### config.mk
export PLATFORM = ihp-sg13g2
export DESIGN_NAME = centering_unit
export DESIGN_NICKNAME = d
export VERILOG_FILES = /design/src/rtl/centering_unit.sv
export SDC_FILE = /design/constraint.sdc
export NUM_CORES = 1
export LEC_CHECK = 0
export BUFFER_PORTS_ARGS = -buffer_cell sg13g2_buf_2
export CORE_UTILIZATION = 50
export DETAILED_ROUTE_END_ITERATION = 12
export PLACE_DENSITY = 0.71
export SYNTH_ARGS = -nofsm -noshare
export SYNTH_HDL_FRONTEND = slang
export SYNTH_SLANG_ARGS = --single-unit
### constraint.sdc
create_clock -name CLK_cen -period 2.6 [get_ports CLK_cen]
set_input_delay 0.26 -clock CLK_cen [delete_from_list [all_inputs] [get_ports CLK_cen]]
set_output_delay 0.26 -clock CLK_cen [all_outputs]
set_load 0.02 [all_outputs]
### src/rtl/centering_unit.sv
`default_nettype none
// ============================================================================
//  Module      : centering_unit
//  Description : Mean-removal stage in front of the whitening covariance unit.
//                Pass 1 accumulates NSAMP multi-channel samples and derives the
//                per-channel mean with an arithmetic shift.  Pass 2 re-streams
//                the same samples and emits (sample - mean), saturated to
//                DATA_W bits, with one cycle of latency.
//  Ports       : CLK_cen, RST_cen (sync, active high)  - clock / reset
//                GO_cen                                 - level enable, low aborts
//                din_valid, din[NCH*DATA_W]             - sample stream in
//                dout_valid, dout[NCH*DATA_W]           - centered stream out
//                mean[NCH*DATA_W]                       - per-channel means
//                CEN_busy, cen_done                     - status
//  Options     : CEN_ROUND_EN - when defined, the mean is rounded half-up
//                instead of floored.  Ports and timing are unchanged.
//  Revision    : 1.0 - initial release
// ============================================================================
module centering_unit #(
    parameter int NCH        = 2,
    parameter int DATA_W     = 24,
    parameter int NSAMP      = 128,
    parameter int LOG2_NSAMP = 7
) (
    input  logic                  CLK_cen,
    input  logic                  RST_cen,
    input  logic                  GO_cen,
    input  logic                  din_valid,
    input  logic [NCH*DATA_W-1:0] din,
    output logic                  dout_valid,
    output logic [NCH*DATA_W-1:0] dout,
    output logic [NCH*DATA_W-1:0] mean,
    output logic                  CEN_busy,
    output logic                  cen_done
);

    // Accumulator is wide enough for NSAMP full-scale samples of either sign.
    localparam int ACC_W = DATA_W + LOG2_NSAMP;

    localparam logic [2:0] S_IDLE = 3'd0;
    localparam logic [2:0] S_SUM  = 3'd1;
    localparam logic [2:0] S_DIV  = 3'd2;
    localparam logic [2:0] S_SUB  = 3'd3;
    localparam logic [2:0] S_DONE = 3'd4;

    localparam logic [LOG2_NSAMP-1:0] c_CNT_LAST = LOG2_NSAMP'(NSAMP - 1);
    localparam logic [LOG2_NSAMP-1:0] c_CNT_ONE  = LOG2_NSAMP'(1);

    logic [2:0]                  r_state;
    logic [LOG2_NSAMP-1:0]       r_cnt;
    logic signed [ACC_W-1:0]     r_acc [NCH];
    logic [NCH*DATA_W-1:0]       r_mean;
    logic [NCH*DATA_W-1:0]       r_dout;
    logic                        r_dout_valid;
    logic                        r_busy;
    logic                        r_done;

    logic signed [ACC_W-1:0]     w_acc_nxt [NCH];
    logic [NCH*DATA_W-1:0]       w_mean_div;
    logic [NCH*DATA_W-1:0]       w_diff_sat;
    logic                        w_last;

    assign w_last = (r_cnt == c_CNT_LAST);

    generate
        for (genvar k = 0; k < NCH; k++) begin : g_ch
            logic signed [DATA_W-1:0] w_din_k;
            logic signed [DATA_W-1:0] w_mean_k;
            logic        [DATA_W:0]   w_diff;

            assign w_din_k  = din[k*DATA_W +: DATA_W];
            assign w_mean_k = r_mean[k*DATA_W +: DATA_W];

            assign w_acc_nxt[k] = r_acc[k] + {{LOG2_NSAMP{w_din_k[DATA_W-1]}}, w_din_k};

            // Only the DATA_W bits directly above the shift are kept, so the
            // shift kind does not matter for the retained bits.
`ifdef CEN_ROUND_EN
            // One extra bit so the rounding constant cannot wrap the sum.
            assign w_mean_div[k*DATA_W +: DATA_W] =
                DATA_W'(({r_acc[k][ACC_W-1], r_acc[k]} +
                         (ACC_W+1)'(1 << (LOG2_NSAMP - 1))) >> LOG2_NSAMP);
`else
            assign w_mean_div[k*DATA_W +: DATA_W] = DATA_W'(r_acc[k] >>> LOG2_NSAMP);
`endif

            // Difference in DATA_W+1 bits; the top two bits disagree exactly
            // when the result is outside the DATA_W range.
            assign w_diff = {w_din_k[DATA_W-1], w_din_k} - {w_mean_k[DATA_W-1], w_mean_k};

            assign w_diff_sat[k*DATA_W +: DATA_W] =
                (w_diff[DATA_W] != w_diff[DATA_W-1]) ?
                    (w_diff[DATA_W] ? {1'b1, {(DATA_W-1){1'b0}}}
                                    : {1'b0, {(DATA_W-1){1'b1}}}) :
                    w_diff[DATA_W-1:0];
        end
    endgenerate

    always_ff @(posedge CLK_cen) begin
        if (RST_cen) begin
            r_state      <= S_IDLE;
            r_cnt        <= '0;
            for (int k = 0; k < NCH; k++) r_acc[k] <= '0;
            r_mean       <= '0;
            r_dout       <= '0;
            r_dout_valid <= 1'b0;
            r_busy       <= 1'b0;
            r_done       <= 1'b0;
        end else begin
            // dout_valid is a single-cycle pulse per accepted SUB sample.
            r_dout_valid <= 1'b0;
            case (r_state)
                S_IDLE: begin
                    if (GO_cen) begin
                        r_state <= S_SUM;
                        r_busy  <= 1'b1;
                        r_cnt   <= '0;
                        for (int k = 0; k < NCH; k++) r_acc[k] <= '0;
                    end
                end
                S_SUM, S_DIV, S_SUB: begin
                    if (!GO_cen) begin
                        // Abort: mean is intentionally kept.
                        r_state <= S_IDLE;
                        r_busy  <= 1'b0;
                        r_cnt   <= '0;
                        for (int k = 0; k < NCH; k++) r_acc[k] <= '0;
                    end else if (r_state == S_SUM) begin
                        if (din_valid) begin
                            for (int k = 0; k < NCH; k++) r_acc[k] <= w_acc_nxt[k];
                            r_cnt <= r_cnt + c_CNT_ONE;
                            if (w_last) r_state <= S_DIV;
                        end
                    end else if (r_state == S_DIV) begin
                        r_mean  <= w_mean_div;
                        r_cnt   <= '0;
                        r_state <= S_SUB;
                    end else if (din_valid) begin
                        r_dout       <= w_diff_sat;
                        r_dout_valid <= 1'b1;
                        r_cnt        <= r_cnt + c_CNT_ONE;
                        if (w_last) begin
                            r_state <= S_DONE;
                            r_busy  <= 1'b0;
                            r_done  <= 1'b1;
                        end
                    end
                end
                S_DONE: begin
                    if (!GO_cen) begin
                        r_state <= S_IDLE;
                        r_done  <= 1'b0;
                    end
                end
                default: begin
                    r_state <= S_IDLE;
                    r_busy  <= 1'b0;
                    r_done  <= 1'b0;
                end
            endcase
        end
    end

    assign dout_valid = r_dout_valid;
    assign dout       = r_dout;
    assign mean       = r_mean;
    assign CEN_busy   = r_busy;
    assign cen_done   = r_done;

endmodule
`default_nettype wire

==> results.md <==
- Status: finished with violations
- Failing checks: fanout limit
- Max Cap Violations: 0
- Final Skew: 0.00870 ns
- Yosys reg bits: 171
- Starting Density: 51.1%
- Internal Power: 5580 µW
- Ant diodes: 0
- Post-synthesis cell area: 23300 µm²
- Share of layout cells above drive strength 1: 11.3%
- R2R Path End: dout[26]
- Leak: 1.29 µW
- Worst-path maximum fanout: 8
- CTS Buf Count: 49
- Crit-path slowest cell: a221oi_1
- VDD IR max: 6.07 mV
- Flop pwr share: 53.3%
- Sw Share: 17.6%
- Routed wl Metal4: 2100 µm
- Design Power: 6770 µW
- Worst-Skew Late Latency: 0.37 ns
- Syn Inst Count: 1753
- # IOs: 151
- Fmax: 400 MHz
- Multi-input combinational cell area: 12600 µm²
- CTS tree: done
- Largest delay share family, worst path: compound AO/OA/AOI/OAI gates
- Switching power: 1190 µW
- Crit path largest cell delay: 0.29 ns
- Die area: 62800 µm²
- Crit path kind: register to register
- Synth unique cells: 37
- Worst EP arrival: 2.74 ns
- Worst Tran Pin Value: 0.511 ns
- WL per Instance: 24.5 µm
- Tapcells: 0
- Commonest non-fill, non-tap cell in the layout: nand2_1
- Global-route wire length before repair: 77700 µm
- CP cell instances: nand2b_2 -> a221oi_1 -> buf_2 -> o21ai_1 -> nor3_2 -> nor3_2 -> nand3b_1 -> o21ai_1 -> buf_2 -> a221oi_1 -> a221oi_1 -> nor2_2 -> o21ai_1 -> o21ai_1 -> buf_4 -> buf_4 -> o21ai_1
- Non-Filler Instances: 2046
- Fin crit period: 2.50 ns
- Area grow syn2layout: 14.4%
- Pins over their fanout limit: 1
- Top_reg_cell synth: dfrbpq_1
- Tcrit/Tclk final: 96.2%
- Worst EP required: 2.84 ns
- Sequential cell area: 8380 µm²
- RR Startpoint: mean[25]
- Vias: 12278
- Final RePlAce weighted congestion: 0.488
- Filler cells: 2655
- Hold Crit Class: primary input to register
- Worst Reg-to-Reg Cells: 17
- Number of H-tree levels: 5
- Register area share after synthesis: 36.0%
- CP dominant cell by count: o21ai_1
- Wl on Metal2: 25600 µm
- Die Y-Extent: 251 µm
- Hold_sp: RST_cen
- CTS Hold Bufs: 0
- Largest net degree at the start of global routing: 17
- Slew headroom: 79.6%
- Clock power share: 40.4%
- Post-synthesis area per instance: 13.3 µm²
- First drt pass iteration count: 4
- Most frequent cells in the layout: nand2_1 (224), o21ai_1 (194), tiehi (171)
- # clock sinks: 171
- ANT nets after route: 0
- Number of vias per cell: 6.00
- Post-Place Cells: 1969
- CP Capture Type: register
- DRC viols: 0
- Worst setup SP type: register
- PortBufs: 150
- Starting DRT DRC Count: 800
- Buf+Inv Stages, Crit Path: 4
- Root buffer cell: buf_8
- Nets: 2089
- Tot GR Track Use: 10.3%
- Vias in the first global route: 12002
- Final HPWL DP: 39800 µm
- Die Wd: 251 µm
- Hold depth: 2
- Core footprint: 45500 µm²
- Clock transition at path regs: 0.03 ns
- Fin. Hold Viols: 0
- Slew Viols, Final: 0
- Initial antenna violation count: 0
- Comb pwr share: 6.3%
- Hold EP: r_cnt[6]
- R2R setup slack: 0.1 ns
- Gr ovfl total: 0
- PwrDens: 255 nW/µm²
- Row Count: 56
- CTS max path bufs: 3
- Final setup fails: 0
- Metal3 WL: 22300 µm
- Yosys warns: 1
- Final WL: 50100 µm
synthesized netlist by cell type, types with 15 or more instances:
| cell type | instances | area share (%) |
|---|---|---|
| a21o_1 | 51 | 2.8 |
| a21oi_1 | 161 | 6.3 |
| a221oi_1 | 40 | 2.5 |
| a22oi_1 | 21 | 0.98 |
| and2_1 | 63 | 2.5 |
| buf_1 | 177 | 5.5 |
| buf_2 | 30 | 1.2 |
| dfrbpq_1 | 171 | 36 |
| inv_1 | 62 | 1.5 |
| nand2_1 | 224 | 7.0 |
| nand2b_1 | 49 | 1.9 |
| nand3_1 | 47 | 1.8 |
| nand3b_1 | 19 | 1.0 |
| nand4_1 | 15 | 0.70 |
| nor2_1 | 109 | 3.4 |
| nor2b_1 | 46 | 1.8 |
| nor3_1 | 51 | 2.0 |
| o21ai_1 | 194 | 7.6 |
| or2_1 | 22 | 0.86 |
| xnor2_1 | 92 | 5.7 |
| xor2_1 | 32 | 2.0 |
worst max path at each step:
stage                         from        to  depth (start not counted)
after floorplan            din[29]  dout[34]                         18
after global placement     din[24]  dout[26]                         15
after detailed placement   din[24]  dout[26]                         16
after CTS                 mean[25]  dout[26]                         15
after global routing      mean[25]  dout[26]                         17
final                     mean[25]  dout[26]                         17
power by group through the flow:
| stage | combinational, µW | clock [µW] | sequential, µW |
|---|---|---|---|
| final | 423 | 2740 | 3610 |
| after global routing | 472 | 2900 | 3610 |
| after CTS | 413 | 2780 | 3610 |
| after detailed placement | 410 | 0 | 3640 |
| after global placement | 400 | 0 | 3640 |
| after floorplan | 341 | 0 | 3630 |
worst reg2reg max path, delay by kind of cell, from the launching register on:
| kind | cells | stage delay (ns) |
|---|---|---|
| flip-flops | 1 | 0.21 |
| AO/OA/AOI/OAI | 8 | 1.10 |
| AND/OR/NAND/NOR | 5 | 0.58 |
| buffers and inverters | 4 | 0.48 |
logic make-up after synthesis:
family | count (synthesis) | synth area share, %
mux | 6 | 0.468
buf+inv | 289 | 9.82
compound gates | 468 | 20.2
xor+xnor | 124 | 7.74
flops | 171 | 36.0
simple gates | 694 | 25.7
other cells | 1 | 0.0312
final cells by class:
cell class	instances	share of cell area [%]
sequential	171	31.5
timing repair buffer	289	9.25
multi-input combinational	1292	47.4
inverter	63	1.30
tie	171	4.67
clock buffer	49	5.66
clock inverter	11	0.225
registers in the layout, indices dropped and copies added (netlist names):
signal,count
r_acc,62
r_cnt,7
cen_done,1
CEN_busy,1
r_state,3
mean,48
dout,48
dout_valid,1
per-layer routing:
layer	vias up	GRT usage (%)	part of all wire, %
Metal2	5541	25.1	51
Metal1	6381	-	-
Metal5	-	0	0
Metal4	0	0.214	4.2
Metal3	356	16.8	45
metrics by stage:
stage          TNS [ns]  area, µm²  hold WS, ns  setup WS (ns)  util (%)
2_1_floorplan         0      24500        0.273          0.394         -
3_3_place_gp          0      24900        0.299         0.0956      54.6
3_5_place_dp     -0.486      24900        0.300        -0.0461      54.6
4_1_cts               0      26400       0.0491         0.0188      58.0
5_1_grt          -0.809      26600       0.0606        -0.0736      58.4
6_report              0      26600       0.0798         0.0990      58.4
repair_timing:
action                     CTS  global route
resized for setup            0             7
setup buffers                0            17
setup endpoints to repair    0            42
hold endpoints to repair     0             0
No activity file was read; power rests on OpenSTA's default activity.
